===== src/rtl/corr_dump_sequencer.sv =====
// corr_dump_sequencer
// Services pending correlator dumps one at a time, in round-robin order.
// For each selected correlator it reads Cnt, Low, High and then Status over
// the shared register bus and presents {High,Low} with the count as a record.
// Status is always read last because that read clears the correlator's
// seen bit.
// Optional build macro CORR_DUMP_THRESH_EN: a record is presented only when
// |out_corr| >= threshold. Otherwise it is dropped silently. Without the
// macro, threshold is ignored.
module corr_dump_sequencer (
  input  logic        clk,
  input  logic        rst,
  input  logic [31:0] seen,
  input  logic [31:0] enable_mask,
  input  logic        bus_gnt,
  output logic        bus_req,
  output logic [31:0] addr,
  output logic        read,
  input  logic [31:0] Rdata,
  output logic        out_valid,
  input  logic        out_ready,
  output logic [4:0]  out_id,
  output logic [31:0] out_cnt,
  output logic [63:0] out_corr,
  input  logic [31:0] threshold
);

  localparam logic [31:0] CORR_BASE = 32'hFE000740;

  typedef enum logic [2:0] {
    IDLE    = 3'd0,
    SEL     = 3'd1,
    RD_CNT  = 3'd2,
    RD_LOW  = 3'd3,
    RD_HIGH = 3'd4,
    RD_STAT = 3'd5,
    EMIT    = 3'd6
  } state_t;

  state_t      state_reg, state_next;
  logic [4:0]  cur_id_reg, last_id_reg;
  logic [31:0] out_cnt_reg;
  logic [63:0] out_corr_reg;

  logic [31:0] pending;
  logic        any_pending;
  logic [4:0]  start_id;
  logic [31:0] rot_pending;
  logic [4:0]  sel_off;
  logic [4:0]  sel_id;
  logic        is_rd_state;
  logic [31:0] rd_offset;
  logic        emit_pass;
  logic        emit_done;

  // The mask only gates selection; an in-progress sequence ignores it.
  assign pending     = seen & enable_mask;
  assign any_pending = |pending;
  assign start_id    = last_id_reg + 5'd1;

  // Rotate the pending set so that bit 0 is the correlator after the last one served.
  generate
    for (genvar gi = 0; gi < 32; gi++) begin : g_rot
      assign rot_pending[gi] = pending[start_id + 5'(gi)];
    end
  endgenerate

  // Lowest set bit of the rotated set gives the round-robin winner.
  always_comb begin
    sel_off = 5'd0;
    for (int i = 31; i >= 0; i--) begin
      if (rot_pending[i]) sel_off = 5'(i);
    end
  end

  assign sel_id = start_id + sel_off;

  // Magnitude test on the captured value; -2^63 negates to 2^63, which passes.
`ifdef CORR_DUMP_THRESH_EN
  logic [63:0] corr_mag;
  assign corr_mag  = out_corr_reg[63] ? (~out_corr_reg + 64'd1) : out_corr_reg;
  assign emit_pass = (corr_mag >= {32'd0, threshold});
`else
  logic unused_threshold;
  assign unused_threshold = ^threshold;
  assign emit_pass        = 1'b1;
`endif

  // A record leaves EMIT on handshake, or at once when it is filtered out.
  assign emit_done = (state_reg == EMIT) && (!emit_pass || out_ready);

  // State register.
  always_ff @(posedge clk) begin
    if (rst) state_reg <= IDLE;
    else     state_reg <= state_next;
  end

  // Next-state logic; bus read states only advance while the bus is granted.
  always_comb begin
    state_next = state_reg;
    case (state_reg)
      IDLE:    if (any_pending) state_next = SEL;
      SEL:     state_next = any_pending ? RD_CNT : IDLE;
      RD_CNT:  if (bus_gnt) state_next = RD_LOW;
      RD_LOW:  if (bus_gnt) state_next = RD_HIGH;
      RD_HIGH: if (bus_gnt) state_next = RD_STAT;
      RD_STAT: if (bus_gnt) state_next = EMIT;
      EMIT:    if (emit_done) state_next = any_pending ? SEL : IDLE;
      default: state_next = IDLE;
    endcase
  end

  // Output decode: bus request spans SEL..RD_STAT, reads only with grant.
  always_comb begin
    bus_req     = 1'b0;
    is_rd_state = 1'b0;
    rd_offset   = 32'd0;
    out_valid   = 1'b0;
    case (state_reg)
      SEL:     bus_req = 1'b1;
      RD_CNT:  begin bus_req = 1'b1; is_rd_state = 1'b1; rd_offset = 32'h0; end
      RD_LOW:  begin bus_req = 1'b1; is_rd_state = 1'b1; rd_offset = 32'h4; end
      RD_HIGH: begin bus_req = 1'b1; is_rd_state = 1'b1; rd_offset = 32'h8; end
      RD_STAT: begin bus_req = 1'b1; is_rd_state = 1'b1; rd_offset = 32'hC; end
      EMIT:    out_valid = emit_pass;
      default: ;
    endcase
    read = is_rd_state && bus_gnt;
    addr = is_rd_state ? (CORR_BASE + {23'd0, cur_id_reg, 4'd0} + rd_offset) : 32'd0;
  end

  // Datapath: latch the winner, capture read data, remember the last served id.
  always_ff @(posedge clk) begin
    if (rst) begin
      cur_id_reg   <= 5'd0;
      last_id_reg  <= 5'd31;
      out_cnt_reg  <= 32'd0;
      out_corr_reg <= 64'd0;
    end else begin
      if (state_reg == SEL && any_pending) cur_id_reg <= sel_id;
      if (read && state_reg == RD_CNT)  out_cnt_reg         <= Rdata;
      if (read && state_reg == RD_LOW)  out_corr_reg[31:0]  <= Rdata;
      if (read && state_reg == RD_HIGH) out_corr_reg[63:32] <= Rdata;
      if (emit_done) last_id_reg <= cur_id_reg;
    end
  end

  assign out_id   = cur_id_reg;
  assign out_cnt  = out_cnt_reg;
  assign out_corr = out_corr_reg;

endmodule


===== config.mk =====
export PLATFORM = ihp-sg13g2
export DESIGN_NAME = corr_dump_sequencer
export DESIGN_NICKNAME = d
export VERILOG_FILES = /design/src/rtl/corr_dump_sequencer.sv
export SDC_FILE = /design/constraint.sdc
export NUM_CORES = 1
export LEC_CHECK = 0
export BUFFER_PORTS_ARGS = -buffer_cell sg13g2_buf_2
export CAP_MARGIN = 20
export CORE_ASPECT_RATIO = 1.4
export CORE_MARGIN = 20
export CORE_UTILIZATION = 45
export DETAILED_ROUTE_END_ITERATION = 10
export GPL_TIMING_DRIVEN = 0
export PLACE_DENSITY = 0.76
export SKIP_LAST_GASP = 1
export SLEW_MARGIN = 20
export SYNTH_ARGS = -nofsm -noshare
export SYNTH_HDL_FRONTEND = slang
export SYNTH_SLANG_ARGS = --single-unit

===== constraint.sdc =====
create_clock -name clk -period 2.6 [get_ports clk]
set_input_delay 0.39 -clock clk [delete_from_list [all_inputs] [get_ports clk]]
set_output_delay 0.39 -clock clk [all_outputs]
set_load 0.01 [all_outputs]

==> results.yml, run 1 <==
setup_path:
  cp_data_arrival_time_ps: 2830
  crit_fanout: 8
  startpoint_type: "flip-flop"
  end_kind: "flip-flop"
  crit_required_ps: 2770
  crit_type: "reg -> reg"
synthesis:
  synth_seq_cells: 109
  yosysTopAreaCell: "dfrbpq_1"
  syn_area_per_cell_um2: 15.3
  synth_top_flop_cell: "dfrbpq_1"
  synth_top_area_share_pct: 30.6
  seq_area_frac_synth_pct: 30.6
  synthTopCellsByArea: "dfrbpq_1 31%, mux4_1 16%, nand2_1 11%, a21oi_1 7.3%, mux2_1 4.4%"
  synth_cells: 1137
  ys_types: 44
  yosys_warnings: 1
  netlist_area_mm2: 0.0174
clock_tree:
  clkTransAtPathRegs_ps: 30
  htreeDepth: 4
  cts_sinks: 109
  clockRootBuffer: "buf_8"
  clk_latency_ps: 300
  numCtsBuffers: 17
  cts_tree: "done"
  hold_buffers: 0
  clockBufferDepth: 2
finish:
  final_util_pct: 62.8
  layout.nets: 1810
  area_delta_synth_final_pct: 35.8
  fillers: 1931
  final_cells: 1679
  design_area_mm2: 0.0237
  largest_reg_flops: 64
  diodes: 0
  drive_gt1_share_pct: 23.9
global_routing:
  grt_antenna_before_repair: 0
  grt_first_pass_wirelength_mm: 77.7
  track_usage_pct: 12.4
  grt_start_max_net_pins: 17
  grt_pass1_vias: 10400
  grt.overflow.total: 0
detailed_routing:
  drt_iter0_markers: 943
  wl_per_cell_um: 32.7
  dr_total_vias: 11000
  firstDrtPassIters: 5
  antenna_left: 0
  drc: 0
  avgViaCountPerCell: 6.57
  wl_mm: 54.9
timing:
  finClkSkew_ps: 14.9
  slew_viol_final: 0
  worst_slack_ps: -61.2
  grt_setup_unrepaired: "true"
  fmax_mhz: 376
  period_needed_ps: 2660
  tightest_slew_ps: 333
  finalSetupViolations: 4
  hold_viol: 0
  finalCritPeriodShare_pct: 102
  relSlewSlack_pct: 86.7
  drv_fanout: 1
job:
  maxCapViolCount: 0
power_and_ir_drop:
  p_total_mw: 4.47
  p_per_area_mw_per_mm2: 189
  irDropWorstVdd_uv: 10000
  p_leak_nw: 1040
worst_hold_path:
  hold_class: "in -> reg"
place:
  gp_congestion: 0.620
  dp_hpwl_mm: 43.5
  dpl.cell_count: 1548
  pre_cts_ws_ps: -1220
  io_buffers: 218
  dpl_cell_area_mm2: 0.0208
die:
  start_util_pct: 46.3
  die_h_um: 273
  core_area_mm2: 0.0377
  ios: 268
  rows: 60
  die_area_mm2: 0.0563
  die_x_um: 206
  taps: 0
status:
  status: "complete, but fails checks"
  violations: "fanout limit, setup timing"
==> report_power, final <==
| part | switching [mW] | internal (mW) | total, mW |
|---|---|---|---|
| Combinational | 0.415 | 0.317 | 0.733 |
| Sequential | 0.0175 | 2.32 | 2.34 |
| Clock | 0.476 | 0.925 | 1.40 |
==> cells in the mapped netlist, types with 2 or more instances <==
master,number
mux4_1,75
a21oi_1,141
nor2_1,40
buf_4,11
mux2_1,42
a22oi_1,32
xor2_1,2
buf_1,85
and3_1,4
and2_1,46
or4_1,4
nand3b_1,5
nand4_1,12
nor2b_2,2
inv_2,2
nand3_1,33
mux2_2,2
nor4_2,2
nor2_2,6
nor2b_1,17
or3_1,3
or2_1,12
nor3_1,20
nand2b_1,16
a221oi_1,17
o21ai_1,31
xnor2_1,27
dfrbpq_1,109
buf_2,10
nand2_1,261
buf_16,3
buf_8,16
nor4_1,10
inv_1,17
a21o_1,11
nor3_2,3
==> layout by cell type, fill, tap and decap left out, drive strengths merged <==
master / instances
tielo: 15
buf: 542
and4: 1
nand2b: 17
a22oi: 32
nor2: 46
and3: 5
or3: 3
a221oi: 17
nor3: 23
or4: 4
a21oi: 141
nand3: 33
dfrbpq: 109
tiehi: 109
and2: 47
xnor2: 27
or2: 12
mux4: 75
nand2: 261
inv: 24
xor2: 2
nor2b: 19
a21o: 11
nor4: 12
o21ai: 31
mux2: 44
nand4: 12
nand3b: 5
==> worst max-delay path, stage by stage, from the launching register on <==
cell      delay, ps
dfrbpq_2        200
buf_16           90
buf_16           80
buf_16           70
buf_16           80
mux4_1          290
nor2_1           60
a21oi_1         180
mux4_1          310
buf_1           120
nor2_1           50
nor4_2          140
a22oi_1         140
a221oi_1        180
buf_2           140
nand2b_1         90
and3_2          160
nor3_2           50
nor4_2          100
==> stage by stage <==
step,setup TNS [ps],hold WS (ps)
2_1_floorplan,0,303
3_3_place_gp,-1010,285
3_5_place_dp,-5780,287
4_1_cts,0,253
5_1_grt,-759,231
6_report,-174,271
==> cell families after synthesis <==
group,after synthesis,synth area share [%]
XOR/XNOR,29,2.42
AO/OA/AOI/OAI,232,13.2
multiplexers,119,21.0
buffers and inverters,146,8.71
other,2,0.0833
flip-flops,109,30.6
AND/OR/NAND/NOR,500,24.0
==> final timing paths <==
| path | startpoint | endpoint | slack [ps] | cells after the start |
|---|---|---|---|---|
| worst min register to register | out_cnt[30] | out_cnt[30] | 290 | 2 |
| worst max register to register | last_id_reg[1] | out_id[4] | -60 | 18 |
| worst min-delay path | Rdata[25] | out_cnt[25] | 270 | 3 |
| worst max-delay path | last_id_reg[1] | out_id[4] | -60 | 18 |
==> what timing repair did <==
action | 4_1_cts | 5_1_grt
setup buffers | 50 | 64
setup endpoints to repair | 5 | 5
gates resized for setup | 111 | 65
pin swaps | 31 | 55
==> routing by layer <==
metal   share of wire (%)  global-route usage, %  wire length (um)
Metal2                 45                   30.3             24600
Metal4                 15                   4.23              8410
Metal3                 40                   17.0             21800
Metal5               0.17                      0                96
==> cell type report <==
| cell class | count | area, um^2 | area share, % |
|---|---|---|---|
| flip-flops and latches | 109 | 5350 | 22.6 |
| clock inverters | 3 | 16.3 | 0.0690 |
| tie cells | 124 | 900 | 3.80 |
| plain buffers | 122 | 1550 | 6.56 |
| inverters | 21 | 145 | 0.613 |
| repair buffers | 403 | 4130 | 17.4 |
| clock buffers | 17 | 749 | 3.17 |
| multi-input cells | 880 | 10800 | 45.8 |
No activity file was read; power rests on OpenSTA's default activity.
==> run 2: changes to the inputs <==
--- a/config.mk
+++ b/config.mk
@@ -5,6 +5,7 @@
 export SDC_FILE = /design/constraint.sdc
 export NUM_CORES = 1
 export LEC_CHECK = 0
+export ABC_AREA = 1
 export BUFFER_PORTS_ARGS = -buffer_cell sg13g2_buf_2
 export CAP_MARGIN = 20
 export CORE_ASPECT_RATIO = 1.4
@@ -12,7 +13,7 @@
 export CORE_UTILIZATION = 45
 export DETAILED_ROUTE_END_ITERATION = 10
 export GPL_TIMING_DRIVEN = 0
-export PLACE_DENSITY = 0.76
+export PLACE_DENSITY = 0.79
 export SKIP_LAST_GASP = 1
 export SLEW_MARGIN = 20
 export SYNTH_ARGS = -nofsm -noshare
==> run 2 against run 1 <==
  * The run still ends with fanout limit, setup timing unresolved
  * Sequential power up 17%
  * Clock power is essentially flat
  * Power increased by 56%
  * Critical path type unchanged
  * Critical endpoint unchanged
==> results.yml, run 2 <==
finish:
  fillers: 1720
  layout.nets: 1808
  seqCellArea_mm2: 0.00534
  diodes: 0
  largest_reg_flops: 64
  mostFrequentLayoutCells: "226 x buf_2, 194 x nand2_1, 177 x buf_1"
  drive_gt1_share_pct: 23.1
  multi_input_area_mm2: 0.00747
  area_delta_synth_final_pct: 35.0
  design_area_mm2: 0.0196
  final_util_pct: 62.3
  final_common_cell: "buf_2"
setup_path:
  end_kind: "flip-flop"
  slowest_stage: "dfrbpq_2"
  crit_required_ps: 2770
  crit_fanout: 7
  crit_type: "reg -> reg"
  crit_top_cell: "nand2_2"
  crit_family: "simple AND/OR/NAND/NOR gates"
  startpoint_type: "flip-flop"
  max_stage_delay_ps: 190
  worst-path-buf-inv: 5
  cp_data_arrival_time_ps: 3330
clock_tree:
  hold_buffers: 0
  clockBufferDepth: 2
  cts_tree: "done"
  numCtsBuffers: 17
  clkTransAtPathRegs_ps: 30
  clockRootBuffer: "buf_8"
  cts_sinks: 109
  clk_latency_ps: 300
  htreeDepth: 4
timing:
  worst_slack_ps: -564
  hold_viol: 0
  slew_viol_final: 0
  period_needed_ps: 3160
  whs_ps: 286
  grt_setup_unrepaired: "true"
  drv_fanout: 1
  relSlewSlack_pct: 90.3
  finalSetupViolations: 5
  finClkSkew_ps: 3.56
  finalCritPeriodShare_pct: 122
  tightest_slew_ps: 244
  fmax_mhz: 316
detailed_routing:
  wl_mm: 40.4
  wl_per_cell_um: 24.1
  firstDrtPassIters: 5
  dr_total_vias: 9426
  antenna_left: 0
  drc: 0
  drt_iter0_markers: 789
  avgViaCountPerCell: 5.62
global_routing:
  grt_antenna_before_repair: 0
  grt_pass1_vias: 8822
  grt_first_pass_wirelength_mm: 61.0
  grt_start_max_net_pins: 17
  grt.overflow.total: 0
  track_usage_pct: 10.9
die:
  die_area_mm2: 0.0484
  die_h_um: 252
  rows: 55
  core_area_mm2: 0.0314
  start_util_pct: 46.1
  ios: 268
  die_x_um: 192
  taps: 0
synthesis:
  synth_top_flop_cell: "dfrbpq_1"
  seq_area_frac_synth_pct: 36.8
  synthMuxAreaShare_pct: 1.15
  yosys_warnings: 1
  synth_seq_cells: 109
  ys_top_cells_by_count: "210 x nand2_1, 158 x a21oi_1, 150 x inv_1, 146 x o21ai_1, 109 x dfrbpq_1"
  synth.most_common_cell: "nand2_1"
  yosys.area_share.simple_pct: 27.1
  synth_xor_area_share_pct: 2.20
  syn_area_per_cell_um2: 12.3
  synth_cells: 1179
  yosysTopAreaCell: "dfrbpq_1"
  ys_types: 37
  synthTopCellsByArea: "dfrbpq_1 37%, nand2_1 11%, a21oi_1 9.9%, o21ai_1 9.1%, nand3_1 6.1%"
  synth_top_area_share_pct: 36.8
  synth_comb_area_leader: "simple AND/OR/NAND/NOR gates"
  synth_compound_area_share_pct: 20.2
  netlist_area_mm2: 0.0145
power_and_ir_drop:
  irDropWorstVdd_uv: 13300
  p_leak_nw: 863
  p_per_area_mw_per_mm2: 357
worst_hold_path:
  hold_class: "reg -> reg"
job:
  maxCapViolCount: 0
place:
  io_buffers: 219
  dp_hpwl_mm: 33.1
  dpl_cell_area_mm2: 0.0178
  gp_congestion: 0.596
status:
  violations: "fanout limit, setup timing"
  status: "complete, but fails checks"
[run 2: changes by cell type in the layout (fill, tap and decap cells not counted), moves of 31 or more]
cell     previous run  this run
o21ai_1            31       146
mux2_1             39         7
inv_1              19       150
buf_1             213       177
mux4_1             75         0
nand2_1           258       194
nand2_2             3        64
nand3_1            33        98
a22oi_1            32         1
[run 2: worst register-to-register path: cells and delay by family (launching register included)]
family	cells	stage delay (ps)
AO/OA/AOI/OAI	1	60
AND/OR/NAND/NOR	45	2320
flip-flops	1	190
buffers and inverters	5	470
[run 2: stage by stage]
stage / total power [mW] / worst slack (ps) / instances / TNS [ps]
2_1_floorplan: 4.47 / -199 / 1301 / -567
3_3_place_gp: 5.20 / -640 / 1520 / -2830
3_5_place_dp: 5.32 / -895 / 1578 / -4060
4_1_cts: 6.92 / -449 / 1663 / -2020
5_1_grt: 7.37 / -784 / 1677 / -3710
6_report: 6.99 / -564 / 1677 / -2630
[run 2: timing repair]
action	in CTS	in global routing
endpoints found under the setup margin	5	5
setup buffers	65	16
gates resized for setup	70	11
pin swaps	24	15
[run 2: layout make-up]
class | instances | area share [%]
clock buffer | 17 | 3.83
tie | 124 | 4.60
timing repair buffer | 357 | 16.6
buffer | 89 | 4.86
inverter | 159 | 4.61
multi-input combinational | 819 | 38.1
clock inverter | 3 | 0.0834
sequential | 109 | 27.3
[run 2: path summary, 6_finish.rpt]
check	slack, ps	cells past startpoint	startpoint	endpoint
setup / recovery	-560	51	last_id_reg[0]	out_id[4]
hold / removal	290	2	out_cnt[21]	out_cnt[21]
setup reg to reg	-560	51	last_id_reg[0]	out_id[4]
hold reg to reg	290	2	out_cnt[21]	out_cnt[21]
[run 2: metal layers]
metal,routed length (um),track usage (%)
Metal4,3450,0.534
Metal5,1,0
Metal3,16000,15.2
Metal2,21000,29.5
[run 2: cell families (layout without fill, tap and decap cells)]
logic type	Yosys count	in the layout
and+or+nand+nor	471	471
AOI/OAI and AO/OA	317	317
buffers and inverters	249	625
DFF	109	109
xor gates and xnor gates	22	22
muxes	9	9
other	2	124
[run 2: report_power, final]
part / switching [mW] / internal [mW]
clock: 0.491 / 0.924
sequential: 0.0938 / 2.65
combinational: 1.64 / 1.20
total: 2.22 / 4.77
==> run 3: changes to the inputs <==
--- a/config.mk
+++ b/config.mk
@@ -6,14 +6,14 @@
 export NUM_CORES = 1
 export LEC_CHECK = 0
 export ABC_AREA = 1
-export BUFFER_PORTS_ARGS = -buffer_cell sg13g2_buf_2
 export CAP_MARGIN = 20
 export CORE_ASPECT_RATIO = 1.4
-export CORE_MARGIN = 20
 export CORE_UTILIZATION = 45
+export CTS_BUF_LIST = sg13g2_buf_4 sg13g2_buf_8
 export DETAILED_ROUTE_END_ITERATION = 10
+export DONT_BUFFER_PORTS = 1
 export GPL_TIMING_DRIVEN = 0
-export PLACE_DENSITY = 0.79
+export PLACE_DENSITY = 0.69
 export SKIP_LAST_GASP = 1
 export SLEW_MARGIN = 20
 export SYNTH_ARGS = -nofsm -noshare
==> run 3 against run 2 <==
  * The flow still finishes with violations (fanout limit, setup timing)
  * Worst hold slack better by 0.58 ps
  * Clock-buffer cell count unchanged
  * Largest power group is now registers
  * Final area down 8.4%
  * Largest cell class unchanged
  * Global-route usage about the same
  * Utilization decreased by 5.2 points
  * Sequential share of layout area is 2.5 points higher
  * Register-to-register slack worse by 60 ps
  * Sequential power increased by 4%
==> results.yml, run 3 (synthesis results as in run 2) <==
status:
  status: "complete, but fails checks"
  violations: "fanout limit, setup timing"
setup_path:
  slowest_stage: "dfrbpq_1"
  crit_top_cell: "buf_1"
  startpoint_type: "flip-flop"
  cp_data_arrival_time_ps: 3340
  reg2reg_slack_ps: -620
  end_kind: "flip-flop"
  reg2reg_from: "last_id_reg[0]"
  crit_required_ps: 2720
  r2r-end: "out_id[4]"
  reg2reg_depth: 41
  crit_fanout: 7
  crit_type: "reg -> reg"
  max_stage_delay_ps: 190
place:
  gp_congestion: 0.606
  io_buffers: 0
  dp_hpwl_mm: 31.2
  dpl.cell_count: 1359
  dpl_cell_area_mm2: 0.0158
clock_tree:
  clk_latency_ps: 240
  htreeDepth: 4
  cts_sinks: 109
  clkTransAtPathRegs_ps: 40
  clockRootBuffer: "buf_8"
  cts_tree: "done"
  clockBufferDepth: 2
  hold_buffers: 0
  numCtsBuffers: 17
detailed_routing:
  wl_mm: 38.8
  wl_per_cell_um: 25.4
  drc: 0
  firstDrtPassIters: 5
  drt_iter0_markers: 626
  dr_total_vias: 8819
  antenna_left: 0
  avgViaCountPerCell: 5.77
global_routing:
  grt.overflow.total: 0
  grt_pass1_vias: 8226
  grt_antenna_before_repair: 0
  grt_first_pass_wirelength_mm: 57.7
  grt_start_max_net_pins: 17
  track_usage_pct: 10.9
die:
  core_area_mm2: 0.0314
  die_x_um: 187
  die_area_mm2: 0.0462
  ios: 268
  start_util_pct: 46.1
  rows: 55
  die_h_um: 247
  taps: 0
timing:
  relSlewSlack_pct: 86.9
  finalCritPeriodShare_pct: 124
  worst_slack_ps: -622
  finalSetupViolations: 5
  finClkSkew_ps: 11.5
  period_needed_ps: 3220
  hold_viol: 0
  grt_setup_unrepaired: "true"
  tightest_slew_ps: 329
  fmax_mhz: 310
  whs_ps: 286
  slew_viol_final: 0
  drv_fanout: 1
finish:
  drive_gt1_share_pct: 11.6
  seqCellArea_mm2: 0.00534
  layout.nets: 1648
  multi_input_area_mm2: 0.00750
  final_common_cell: "buf_1"
  design_area_mm2: 0.0179
  diodes: 0
  fillers: 1804
  largest_reg_flops: 64
  final_cells: 1529
  mostFrequentLayoutCells: "231 x buf_1, 190 x nand2_1, 162 x inv_1"
  area_delta_synth_final_pct: 23.8
power_and_ir_drop:
  p_per_area_mw_per_mm2: 350
  irDropWorstVdd_uv: 5090
  p_total_mw: 6.27
  p_leak_nw: 931
worst_hold_path:
  hold_class: "in -> reg"
  min_path_cells: 2
  hold_start: "Rdata[3]"
  worstHoldEndpoint: "out_corr[35]"
job:
  maxCapViolCount: 0
## run 3: layer usage
metal / vias up / global-route usage (%) / routed length, um
Metal5: - / 0 / 13
Metal4: 2 / 0.882 / 3150
Metal3: 394 / 14.8 / 15000
Metal2: 3975 / 29.4 / 20600
Metal1: 4448 / - / -
## run 3: worst max path at each step
stage | startpoint | end | slack, ps | depth (start not counted)
3_3_place_gp | last_id_reg[1] | out_id[3] | -590 | 42
5_1_grt | last_id_reg[0] | out_id[3] | -890 | 46
3_5_place_dp | last_id_reg[0] | out_id[3] | -890 | 48
4_1_cts | last_id_reg[0] | out_id[4] | -420 | 48
2_1_floorplan | last_id_reg[1] | out_id[4] | -200 | 46
6_report | last_id_reg[0] | out_id[4] | -620 | 41
## run 3: final cells by class
class	count	share of cell area (%)
buffer	89	5.75
clock buffer	17	2.24
clock inverter	15	0.455
inverter	159	5.07
multi-input combinational	819	41.8
sequential	109	29.8
tie	124	5.02
timing repair buffer	197	9.92
## run 3: through the flow
| stage | setup slack (ps) | TNS, ps | utilization (%) |
|---|---|---|---|
| floorplan | -199 | -567 | - |
| global placement | -590 | -2550 | 49.0 |
| detailed placement | -892 | -4080 | 50.4 |
| CTS | -424 | -1940 | 56.7 |
| global route | -892 | -4070 | 57.1 |
| finish | -622 | -2680 | 57.1 |
## run 3: timing repair
item | CTS | global route
setup buffers | 126 | 17
gates resized for setup | 91 | 8
endpoints found under the setup margin | 5 | 5
pin swaps | 35 | 23
## run 3: power breakdown
group / internal, mW / switching (mW)
Sequential: 2.65 / 0.198
Clock: 0.495 / 0.441
Combinational: 1.03 / 1.46
## run 3: worst max-delay path: cells and delay by family (launching register included)
family                 cells  cell delay (ps)
AO/OA/AOI/OAI              1               40
flip-flops                 1              190
AND/OR/NAND/NOR            7              520
buffers and inverters     33             2360
